Note: the PDK is modified. The flow below ran on IHP SG13G2 with a modified .lib file, in which the cells' delays, pin capacitances and power were randomly rescaled. The results are therefore not those of the original IHP SG13G2. The other PDK files (.lef, .gds, wire RC) are unchanged.

`src/rtl/reg_file_pkg.sv`:
```
// Shared constants for the architectural register file and NZCV flag register.
package reg_file_pkg;
  localparam int REG_ADDR_W = 5;
  localparam int REG_NUM    = 32;
  localparam int SP_IDX     = 29;
  localparam int ZERO_IDX   = 0;
  localparam int FLAG_W     = 4;
  localparam int N_BIT      = 3;
  localparam int Z_BIT      = 2;
  localparam int C_BIT      = 1;
  localparam int V_BIT      = 0;
endpackage

```
`src/rtl/reg_file_nzcv_flag_reg.sv`:
```
// Enabled NZCV flag register with asynchronous clear; output is purely registered.
module nzcv_flag_reg
  import reg_file_pkg::*;
(
  input  logic              clk_i,
  input  logic              rst_i,
  input  logic              en_i,
  input  logic [FLAG_W-1:0] d_i,
  output logic [FLAG_W-1:0] q_o
);
  logic [FLAG_W-1:0] r_flags;

  always_ff @(posedge clk_i or posedge rst_i) begin
    if (rst_i)     r_flags <= '0;
    else if (en_i) r_flags <= d_i;
  end

  assign q_o = r_flags;
endmodule

```
`src/rtl/reg_file_nzcv.sv`:
```
// Register file with two combinational read ports, one write port and NZCV flags.
// Define REG_FILE_BYPASS_EN to forward same-cycle write data onto the read ports.
module reg_file_nzcv
  import reg_file_pkg::*;
#(
  parameter int                DATA_W  = 32,
  parameter int                REG_NUM = 32,
  parameter logic [DATA_W-1:0] SP_INIT = 32'd128
) (
  input  logic                  clk_i,
  input  logic                  rst_i,
  input  logic [REG_ADDR_W-1:0] RSaddr_i,
  input  logic [REG_ADDR_W-1:0] RTaddr_i,
  input  logic [REG_ADDR_W-1:0] RDaddr_i,
  input  logic [DATA_W-1:0]     RDdata_i,
  input  logic                  RegWrite_i,
  input  logic [FLAG_W-1:0]     NZCV_i,
  input  logic                  FlagWrite_i,
  output logic [DATA_W-1:0]     RSdata_o,
  output logic [DATA_W-1:0]     RTdata_o,
  output logic [FLAG_W-1:0]     NZCV_o
);
  localparam logic [REG_ADDR_W-1:0] ZERO_A = REG_ADDR_W'(ZERO_IDX);

  logic [REG_NUM-1:0][DATA_W-1:0] r_regs;
  logic                           w_wr_en;
  logic [DATA_W-1:0]              w_rs, w_rt;

  assign w_wr_en = RegWrite_i && (RDaddr_i != ZERO_A);

  // Register 0 is never written, so it stays at its reset value of zero.
  always_ff @(posedge clk_i or posedge rst_i) begin
    if (rst_i) begin
      for (int i = 0; i < REG_NUM; i++)
        r_regs[i] <= (i == SP_IDX) ? SP_INIT : '0;
    end else if (w_wr_en) begin
      r_regs[RDaddr_i] <= RDdata_i;
    end
  end

  always_comb begin
    w_rs = r_regs[RSaddr_i];
    w_rt = r_regs[RTaddr_i];
`ifdef REG_FILE_BYPASS_EN
    if (w_wr_en && (RSaddr_i == RDaddr_i)) w_rs = RDdata_i;
    if (w_wr_en && (RTaddr_i == RDaddr_i)) w_rt = RDdata_i;
`endif
    if (RSaddr_i == ZERO_A) w_rs = '0;
    if (RTaddr_i == ZERO_A) w_rt = '0;
  end

  assign RSdata_o = w_rs;
  assign RTdata_o = w_rt;

  nzcv_flag_reg u_flags (
    .clk_i (clk_i),
    .rst_i (rst_i),
    .en_i  (FlagWrite_i),
    .d_i   (NZCV_i),
    .q_o   (NZCV_o)
  );
endmodule

```
`config.mk`:
```
export PLATFORM = ihp-sg13g2
export DESIGN_NAME = reg_file_nzcv
export DESIGN_NICKNAME = d
export VERILOG_FILES = /design/src/rtl/reg_file_pkg.sv /design/src/rtl/reg_file_nzcv_flag_reg.sv /design/src/rtl/reg_file_nzcv.sv
export SDC_FILE = /design/constraint.sdc
export NUM_CORES = 2
export LEC_CHECK = 0
export BUFFER_PORTS_ARGS = -buffer_cell sg13g2_buf_2
export CAP_MARGIN = 25
export CORE_MARGIN = 20
export CORE_UTILIZATION = 40
export DETAILED_ROUTE_END_ITERATION = 16
export LIB_FILES = /design/modified/sg13g2_stdcell_typ_1p20V_25C.lib
export PLACE_DENSITY = 0.6
export SETUP_SLACK_MARGIN = 0.02
export SYNTH_ARGS = -nofsm -noshare
export SYNTH_HDL_FRONTEND = slang
export SYNTH_HIERARCHICAL = 1
export SYNTH_SLANG_ARGS = --single-unit
```
`constraint.sdc`:
```
create_clock -name clk_i -period 32.8 [get_ports clk_i]
set_clock_uncertainty 0.15 [all_clocks]
set_input_delay 3.28 -clock clk_i [delete_from_list [all_inputs] [get_ports clk_i]]
set_output_delay 3.28 -clock clk_i [all_outputs]
set_load 0.005 [all_outputs]
```
`ihp-sg13g2_excerpts/config.mk`:
```
# Some lines of ihp-sg13g2/config.mk
# The design's config.mk overrides what is set with ?=.
export DONT_USE_CELLS += \
sg13g2_lgcp_1 \
sg13g2_sighold \
sg13g2_slgcp_1 \
sg13g2_dfrbp_2
export CORE_MARGIN ?= 17.5
export PLACE_DENSITY ?= 0.65
export MIN_ROUTING_LAYER    ?= Metal2
export MAX_ROUTING_LAYER    ?= Metal5
```
`ihp-sg13g2_excerpts/tech.lef`:
```
# Some lines of ihp-sg13g2/lef/sg13g2_tech.lef
LAYER Metal1
  TYPE ROUTING ;
  DIRECTION HORIZONTAL ;
  PITCH 0.42 ;
  WIDTH 0.16 ;
END Metal1
LAYER Metal2
  TYPE ROUTING ;
  DIRECTION VERTICAL ;
  PITCH 0.48 ;
  WIDTH 0.20 ;
END Metal2
LAYER Metal3
  TYPE ROUTING ;
  DIRECTION HORIZONTAL ;
  PITCH 0.42 ;
  WIDTH 0.20 ;
END Metal3
LAYER Metal4
  TYPE ROUTING ;
  DIRECTION VERTICAL ;
  PITCH 0.48 ;
  WIDTH 0.20 ;
END Metal4
LAYER Metal5
  TYPE ROUTING ;
  DIRECTION HORIZONTAL ;
  PITCH 0.42 ;
  WIDTH 0.20 ;
END Metal5
# Some lines of ihp-sg13g2/lef/sg13g2_stdcell.lef
SITE CoreSite
  CLASS CORE ;
  SIZE 0.48 BY 3.78 ;
END CoreSite
```
`ihp-sg13g2_excerpts/setRC.tcl`:
```
# Some lines of ihp-sg13g2/setRC.tcl
# kohm/um and pF/um, for estimates until the routed wires are extracted.
set_layer_rc -layer Metal2 -resistance 2.53519E-03 -capacitance 1.69121E-04
set_layer_rc -layer Metal3 -resistance 1.54329E-03 -capacitance 1.82832E-04
set_layer_rc -layer Metal4 -resistance 6.31424E-04 -capacitance 1.66454E-04
set_layer_rc -layer Metal5 -resistance 6.84051E-04 -capacitance 8.57431E-05
set_wire_rc -signal -resistance 2.07259E-03 -capacitance 1.73072E-04
set_wire_rc -clock -resistance 2.48603E-03 -capacitance 1.44812E-04
```
`ihp-sg13g2_excerpts/modified/cells.lib`:
```
/* modified .lib (not the original values) */
/* Excerpt of the modified library that the flow read. Cells: for some kinds of gate, the type with
   the most instances after synthesis. Some cells of the worst setup path after synthesis are
   included. Delay tables are given for some arcs of that path, cut to the rows and columns near its
   slews and loads. Of an arc's conditions, only those that set its delay on the path are kept. The
   other tables are samples, cut to their first index points. Everything else is left out. */
/* /design/modified/sg13g2_stdcell_typ_1p20V_25C.lib (modified) */
library (sg13g2_stdcell_typ_1p20V_25C) {
  delay_model : table_lookup;
  capacitive_load_unit (1,pf);
  leakage_power_unit : "1pW";
  time_unit : "1ns";
  voltage_unit : "1V";
  nom_voltage : 1.2;
  power_lut_template (POWER_7x7ds1) {
    variable_1 : input_transition_time;
    variable_2 : total_output_net_capacitance;
  }
  lu_table_template (TIMING_DELAY_7x7ds1) {
    variable_1 : input_net_transition;
    variable_2 : total_output_net_capacitance;
  }
  power_lut_template (passive_POWER_7x1ds1) {
    variable_1 : input_transition_time;
  }
  cell (sg13g2_a22oi_1) {
    area : 10.8486;
    cell_leakage_power : 62.4893;
    pin (Y) {
      direction : "output";
      function : "!((A1*A2)+(B1*B2))";
      timing () {
        related_pin : "A1";
        timing_sense : negative_unate;
        timing_type : combinational;
        cell_rise (TIMING_DELAY_7x7ds1) {
          index_1 ("0.0186, 0.0966, 0.174");
          index_2 ("0.001, 0.0234");
          values ( \
            "0.052453, 0.179983", \
            "0.0795672, 0.21229", \
            "0.095691, 0.239182" \
          );
        }
      }
    }
    pin (A1) {
      direction : "input";
      capacitance : 0.00297947;
    }
    pin (A2) {
      direction : "input";
      capacitance : 0.00297186;
    }
    pin (B1) {
      direction : "input";
      capacitance : 0.00291636;
    }
    pin (B2) {
      direction : "input";
      capacitance : 0.00289477;
    }
  }
  cell (sg13g2_and2_1) {
    area : 9.072;
    cell_leakage_power : 59.1723;
    pin (X) {
      direction : "output";
      function : "(A*B)";
      timing () {
        related_pin : "A";
        timing_sense : positive_unate;
        timing_type : combinational;
        cell_rise (TIMING_DELAY_7x7ds1) {
          index_1 ("0.0186, 0.0966, 0.174");
          index_2 ("0.001, 0.0234");
          values ( \
            "0.0430934, 0.0878033", \
            "0.0640167, 0.109359", \
            "0.0777472, 0.123627" \
          );
        }
      }
    }
    pin (A) {
      direction : "input";
      capacitance : 0.00302565;
    }
    pin (B) {
      direction : "input";
      capacitance : 0.00301798;
    }
  }
  cell (sg13g2_buf_1) {
    area : 7.2576;
    cell_leakage_power : 63.9839;
    pin (X) {
      direction : "output";
      function : "A";
      internal_power () {
        related_pin : "A";
        rise_power (POWER_7x7ds1) {
          index_1 ("0.0186, 0.0966");
          index_2 ("0.001, 0.0234, 0.039");
          values ( \
            "0.00657158, 0.00704308, 0.00703097", \
            "0.00625951, 0.00664598, 0.0067343" \
          );
        }
      }
    }
    pin (A) {
      direction : "input";
      capacitance : 0.00233129;
    }
  }
  cell (sg13g2_buf_2) {
    area : 9.072;
    pin (X) {
      direction : "output";
      function : "A";
      timing () {
        related_pin : "A";
        timing_sense : positive_unate;
        timing_type : combinational;
        cell_rise (TIMING_DELAY_7x7ds1) {
          index_1 ("0.0186, 0.0966");
          index_2 ("0.001, 0.0468, 0.078");
          values ( \
            "0.0370051, 0.0832933, 0.112178", \
            "0.0617155, 0.108717, 0.13757" \
          );
        }
      }
    }
    pin (A) {
      direction : "input";
      capacitance : 0.00269784;
    }
  }
  cell (sg13g2_buf_8) {
    area : 23.5872;
    pin (X) {
      direction : "output";
      function : "A";
      timing () {
        related_pin : "A";
        timing_sense : positive_unate;
        timing_type : combinational;
        cell_rise (TIMING_DELAY_7x7ds1) {
          index_1 ("0.0186, 0.0966");
          index_2 ("0.001, 0.1872, 0.312");
          values ( \
            "0.0368745, 0.0849493, 0.113901", \
            "0.0618278, 0.110679, 0.139533" \
          );
        }
      }
    }
    pin (A) {
      direction : "input";
      capacitance : 0.00882275;
    }
  }
  cell (sg13g2_dfrbpq_1) {
    area : 48.9888;
    cell_leakage_power : 234.837;
    pin (Q) {
      direction : "output";
      function : "IQ";
      timing () {
        related_pin : "CLK";
        timing_sense : non_unate;
        timing_type : rising_edge;
        cell_rise (TIMING_DELAY_7x7ds1) {
          index_1 ("0.0186, 0.0966");
          index_2 ("0.001, 0.0234, 0.039");
          values ( \
            "0.123486, 0.175029, 0.209249", \
            "0.153168, 0.205165, 0.239476" \
          );
        }
      }
    }
    pin (CLK) {
      direction : "input";
      capacitance : 0.00279738;
      internal_power () {
        rise_power (passive_POWER_7x1ds1) {
          index_1 ("0.0186, 0.0966, 0.174");
          values ( \
            "0.0079537, 0.00767556, 0.00769457" \
          );
        }
      }
    }
    pin (D) {
      direction : "input";
      capacitance : 0.00143382;
    }
    pin (RESET_B) {
      direction : "input";
      capacitance : 0.00513753;
    }
    ff (IQ,IQN) {
      clear : "RESET_B'";
      clocked_on : "CLK";
      next_state : "D";
    }
  }
  cell (sg13g2_inv_1) {
    area : 5.4432;
    cell_leakage_power : 26.4613;
    pin (Y) {
      direction : "output";
      function : "!(A)";
      timing () {
        related_pin : "A";
        timing_sense : negative_unate;
        timing_type : combinational;
        cell_rise (TIMING_DELAY_7x7ds1) {
          index_1 ("0.0186, 0.0966");
          index_2 ("0.001, 0.0234, 0.039");
          values ( \
            "0.0199478, 0.08235, 0.124293", \
            "0.0386384, 0.123558, 0.167172" \
          );
        }
      }
    }
    pin (A) {
      direction : "input";
      capacitance : 0.00407178;
    }
  }
  cell (sg13g2_mux2_1) {
    area : 18.144;
    cell_leakage_power : 177.364;
    pin (X) {
      direction : "output";
      function : "(!S*A0)+(S*A1)";
      timing () {
        related_pin : "A0";
        timing_sense : positive_unate;
        timing_type : combinational;
        cell_fall (TIMING_DELAY_7x7ds1) {
          index_1 ("0.0186, 0.0966, 0.174");
          index_2 ("0.001, 0.0234, 0.039");
          values ( \
            "0.0670579, 0.118415, 0.144274", \
            "0.0888603, 0.14097, 0.166958", \
            "0.105377, 0.159052, 0.185245" \
          );
        }
      }
      internal_power () {
        related_pin : "S";
        rise_power (POWER_7x7ds1) {
          index_1 ("0.0186, 0.0966");
          index_2 ("0.001, 0.0234, 0.039");
          values ( \
            "0.00689835, 0.0071876, 0.0072085", \
            "0.00682893, 0.00710351, 0.0071479" \
          );
        }
      }
    }
    pin (A0) {
      direction : "input";
      capacitance : 0.00289177;
    }
    pin (A1) {
      direction : "input";
      capacitance : 0.00299999;
    }
    pin (S) {
      direction : "input";
      capacitance : 0.00525232;
    }
  }
  cell (sg13g2_mux4_1) {
    area : 38.1024;
    pin (X) {
      direction : "output";
      function : "(A0*(!S0*!S1))+(A1*(S0*!S1))+(A2*(!S0*S1))+(A3*(S0*S1))";
      timing () {
        related_pin : "A3";
        timing_sense : positive_unate;
        timing_type : combinational;
        cell_fall (TIMING_DELAY_7x7ds1) {
          index_1 ("0.0186, 0.0966");
          index_2 ("0.001, 0.0234");
          values ( \
            "0.118436, 0.174288", \
            "0.139537, 0.195292" \
          );
        }
      }
      timing () {
        related_pin : "S0";
        timing_sense : negative_unate;
        timing_type : combinational;
        when : "(A2 * !A3 * S1)";
        cell_fall (TIMING_DELAY_7x7ds1) {
          index_1 ("0.0186, 0.0966, 0.174");
          index_2 ("0.001, 0.0234");
          values ( \
            "0.134436, 0.190288", \
            "0.161755, 0.217509", \
            "0.179183, 0.234876" \
          );
        }
      }
    }
    pin (A0) {
      direction : "input";
      capacitance : 0.0028937;
    }
    pin (A1) {
      direction : "input";
      capacitance : 0.00287013;
    }
    pin (A2) {
      direction : "input";
      capacitance : 0.00289229;
    }
    pin (A3) {
      direction : "input";
      capacitance : 0.00295652;
    }
    pin (S0) {
      direction : "input";
      capacitance : 0.00857873;
    }
    pin (S1) {
      direction : "input";
      capacitance : 0.00521877;
    }
  }
  cell (sg13g2_nand2_1) {
    area : 7.2576;
    cell_leakage_power : 49.5598;
    pin (Y) {
      direction : "output";
      function : "!(A*B)";
      timing () {
        related_pin : "A";
        timing_sense : negative_unate;
        timing_type : combinational;
        cell_rise (TIMING_DELAY_7x7ds1) {
          index_1 ("0.0186, 0.0966");
          index_2 ("0.001, 0.0234, 0.039");
          values ( \
            "0.0181744, 0.0694882, 0.104077", \
            "0.0349645, 0.10361, 0.139433" \
          );
        }
      }
    }
    pin (A) {
      direction : "input";
      capacitance : 0.00285707;
    }
    pin (B) {
      direction : "input";
      capacitance : 0.00294834;
    }
  }
  cell (sg13g2_nor2_1) {
    area : 7.2576;
    cell_leakage_power : 36.4863;
    pin (Y) {
      direction : "output";
      function : "!(A+B)";
      timing () {
        related_pin : "A";
        timing_sense : negative_unate;
        timing_type : combinational;
        cell_rise (TIMING_DELAY_7x7ds1) {
          index_1 ("0.0186, 0.0966, 0.174");
          index_2 ("0.001, 0.0234, 0.039");
          values ( \
            "0.0427869, 0.176375, 0.26795", \
            "0.0669228, 0.208121, 0.300003", \
            "0.0800374, 0.23582, 0.328875" \
          );
        }
      }
    }
    pin (A) {
      direction : "input";
      capacitance : 0.0035576;
    }
    pin (B) {
      direction : "input";
      capacitance : 0.0034153;
    }
  }
  cell (sg13g2_o21ai_1) {
    area : 9.072;
    cell_leakage_power : 65.8528;
    pin (Y) {
      direction : "output";
      function : "!((A1+A2)*B1)";
      timing () {
        related_pin : "A1";
        timing_sense : negative_unate;
        timing_type : combinational;
        cell_rise (TIMING_DELAY_7x7ds1) {
          index_1 ("0.0186, 0.0966, 0.174");
          index_2 ("0.001, 0.0234");
          values ( \
            "0.0441154, 0.147594", \
            "0.0629299, 0.168981", \
            "0.0751634, 0.187285" \
          );
        }
      }
    }
    pin (A1) {
      direction : "input";
      capacitance : 0.00343898;
    }
    pin (A2) {
      direction : "input";
      capacitance : 0.00340741;
    }
    pin (B1) {
      direction : "input";
      capacitance : 0.00327382;
    }
  }
  cell (sg13g2_or2_1) {
    area : 9.072;
    cell_leakage_power : 87.3202;
    pin (X) {
      direction : "output";
      function : "(A+B)";
      timing () {
        related_pin : "A";
        timing_sense : positive_unate;
        timing_type : combinational;
        cell_rise (TIMING_DELAY_7x7ds1) {
          index_1 ("0.0186, 0.0966");
          index_2 ("0.001, 0.0234");
          values ( \
            "0.0552394, 0.119894", \
            "0.0916598, 0.156827" \
          );
        }
      }
    }
    pin (A) {
      direction : "input";
      capacitance : 0.00251812;
    }
    pin (B) {
      direction : "input";
      capacitance : 0.00234306;
    }
  }
}
```
Results with the modified .lib:
### Cells and area after synthesis, for the excerpt's cell types

Cells by type:

| cell type | number | area of all instances (um^2) |
|---|---|---|
| mux2_1 | 1207 | 21899.8 |
| dfrbpq_1 | 996 | 48792.8 |
| mux4_1 | 425 | 16193.5 |
| buf_1 | 148 | 1074.1 |
| buf_8 | 107 | 2523.8 |
| buf_2 | 103 | 934.4 |
| nor2_1 | 102 | 740.3 |
| a22oi_1 | 85 | 922.1 |
| nand2_1 | 83 | 602.4 |
| o21ai_1 | 75 | 680.4 |
| or2_1 | 8 | 72.6 |
| inv_1 | 8 | 43.5 |
| and2_1 | 4 | 36.3 |
| other types (20) | 480 | 5668.2 |
| total | 3831 | 100184.3 |

### Slew, load and delay along the worst setup path after synthesis

Ideal clock, no wire load.

| start of the path | value |
|---|---|
| path type | input-to-output |
| arrival at the input port | 3.2800 ns |

Arc by arc:

| cell type | pins | edges | input transition (ns) | load capacitance (pF) | arc delay (ns) | arrival at the output (ns) |
|---|---|---|---|---|---|---|
| buf_8 | A to X | rise to rise | 0.0000 | 0.0634 | 0.0470 | 3.3270 |
| buf_8 | A to X | rise to rise | 0.0290 | 0.0725 | 0.0587 | 3.3857 |
| buf_8 | A to X | rise to rise | 0.0326 | 0.0824 | 0.0624 | 3.4481 |
| buf_2 | A to X | rise to rise | 0.0358 | 0.0627 | 0.1036 | 3.5517 |
| mux4_1 | S0 to X | rise to fall | 0.0899 | 0.0029 | 0.1642 | 3.7158 |
| mux4_1 | A3 to X | fall to fall | 0.0265 | 0.0028 | 0.1252 | 3.8410 |
| mux2_1 | A0 to X | fall to fall | 0.0263 | 0.0050 | 0.0784 | 3.9194 |

| end of the path | value |
|---|---|
| data arrival time | 3.9194 ns |
| required time | 29.3700 ns |
| setup slack | 25.4506 ns |

Results with the modified .lib:
==> impl_metrics.json <==
{
  "status": "finished, violations left",
  "violations": "fanout limit",
  "grt_setup_unrepaired": "false",
  "core_sq_mm": 0.248,
  "peakVddDrop_v": 0.000932,
  "start_util_pct": 40.5,
  "r2r_start": "r_regs[519]$_DFFE_PP0P_",
  "nWellTaps": 0,
  "drt_iter0_drc": 2143,
  "ctsResizeCount": 0,
  "antenna_found_initial": 2,
  "cts.htree.levels": 5,
  "ys_warn_count": 4,
  "vias": 35400,
  "globalplace.congestion": 0.477,
  "critical_path.max_fanout": 8,
  "first_pass_iters": 4,
  "postCtsHoldBufs": 0,
  "path_clk_slew_ps": 20,
  "grt_max_degree": 17,
  "synthCells": 3831,
  "hold_slack_ps": 80.1,
  "slew_headroom_pct": 49.8,
  "layout_min_cycle_time_ps": 8940,
  "worstPathArrival_ps": 5510,
  "min_from": "r_regs[103]$_DFFE_PP0P_",
  "place.port_buffers": 122,
  "ys_seq_area_share_pct": 48.7,
  "yosysTopAreaCell": "dfrbpq_1",
  "cts_buffers": 174,
  "ys_top_cells_by_count": "1207 x mux2_1, 996 x dfrbpq_1, 425 x mux4_1",
  "cts_setup_buffers": 0,
  "syn_area_per_cell_sq_um": 26.2,
  "path_class": "primary input to primary output",
  "cts_root_buffer": "buf_16",
  "drive_above_1_share_pct": 7.60,
  "ant_nets": 0,
  "synthFlopType": "dfrbpq_1",
  "synth_top_area_share_pct": 48.7,
  "synth_most_common_cell": "mux2_1",
  "synth.area.top_cells": "dfrbpq_1 49%, mux2_1 22%, mux4_1 16%, buf_8 2.5%, buf_4 1.7%",
  "cap_violations": 0,
  "cp_data_required_time_ps": 29370,
  "drv_fanout": 2,
  "holdCritPathClass": "flip-flop to flip-flop",
  "area_delta_synth_final_pct": 7.91,
  "timing.final.hold_violations": 0,
  "gr-total-overflow": 0,
  "ys_types": 33,
  "fin_crit_sh_pct": 27.3,
  "syn-cell-area_sq_mm": 0.100,
  "setup.worst_path.start": "RTaddr_i[1]",
  "ys_seq_elements": 996,
  "globalRouteTotalUtil_pct": 10.7,
  "final_max_slew_viol_count": 0,
  "dp_slack_ps": 23810,
  "grt_pass1_vias": 37500,
  "cts_tree": "done",
  "die_x_um": 540,
  "drt-total-wl_um": 249000,
  "placed_area_sq_mm": 0.100,
  "tightest_slew_ps": 1260,
  "tns_ps": 0,
  "hpwlAfterDp_um": 185000,
  "io_pins": 123,
  "nets": 4410,
  "route.detailed.drc": 0,
  "via_per_inst": 8.12,
  "syn_nets": 3886,
  "dieArea_sq_mm": 0.292,
  "insertion_delay_ps": 260,
  "cts_sinks": 996,
  "utilization_pct": 43.7,
  "design_area_sq_mm": 0.108,
  "core.rowCount": 131,
  "wl_per_cell_um": 57.1,
  "setup_viol": 0,
  "fmax_mhz": 112,
  "cts.path.max_buffers": 4,
  "cp-start-kind": "primary input",
  "finalWorstSetupSlack_ps": 23860,
  "end_kind": "primary output",
  "powerDensity_mw_per_mm2": 30.2,
  "cellLeakagePower_uw": 4.97,
  "grt_pass1_wl_um": 348000,
  "die_y_um": 540
}
==> cell usage in the layout, fill, tap and decap left out, drive strengths merged, types with 10 or more instances in the layout <==
cell	count
nor3	24
nand3	72
mux4	425
a22oi	85
a21oi	60
nor4	12
buf	1005
a221oi	60
nand2	86
o21ai	75
nand4	10
dfrbpq	996
inv	10
nand2b	39
nor2b	52
mux2	1207
nor2	112
==> path summary, 6_finish.rpt <==
check | to | slack, ps | cells past startpoint
min in group asynchronous | u_flags/q_o[0]$_DFFE_PP0P_ | 3090 | 2
worst max-delay path | RTdata_o[24] | 23860 | 14
worst max register to register | r_regs[519]$_DFFE_PP0P_ | 32300 | 2
worst min register to register | r_regs[103]$_DFFE_PP0P_ | 80 | 2
worst min-delay path | r_regs[103]$_DFFE_PP0P_ | 80 | 2
max in group asynchronous | r_regs[832]$_DFFE_PP0P_ | 27740 | 12
==> cell type report <==
class | instances | area [sq um]
fillers | 13700 | 140000
clock buffers | 178 | 8050
diodes | 6 | 32.7
inverters | 10 | 58.1
repair buffers | 827 | 6220
multi-input cells | 2346 | 45000
flip-flops and latches | 996 | 48800
==> power by group <==
part	internal [uW]	switching [uW]	total, uW
Combinational	233	184	418
Clock	908	398	1310
Sequential	1410	126	1530
Total	2550	708	3260
==> flip-flops by register name, indices dropped and copies added (netlist names) <==
signal and cells:
r_regs 992, u_flags/q_o 4
==> per-stage QoR <==
| step | power [uW] | instances |
|---|---|---|
| floorplan | 1890 | 3831 |
| global placement | 1940 | 4179 |
| detailed placement | 1950 | 4179 |
| CTS | 3250 | 4357 |
| global route | 3360 | 4357 |
| finish | 3260 | 4363 |
==> routing by layer <==
layer   vias to the layer above  track usage [%]  wire (um)
Metal1                    16800                -          -
Metal2                    17900             25.0     125000
Metal3                      782             18.2     117000
Metal4                       10            0.217       6570
Metal5                        -          0.00916        100
==> critical path, stage by stage <==
cell	delay, ps
buf_2	60
buf_1	200
buf_1	150
buf_1	190
buf_1	180
buf_1	160
buf_1	170
buf_1	180
buf_1	200
mux4_1	140
mux2_1	70
o21ai_1	40
a221oi_1	350
buf_2	120
==> cell families (layout without fill, tap and decap cells) <==
kind of cell / count (synthesis) / in the layout / share of synthesized area, %
AOI/OAI and AO/OA: 284 / 284 / 3.06
DFF: 996 / 996 / 48.7
and+or+nand+nor: 430 / 430 / 3.78
muxes: 1632 / 1632 / 38.0
buffers and inverters: 489 / 1015 / 6.43
other: 0 / 6 / 0
Note: power is estimated with default switching activity, not from simulation.
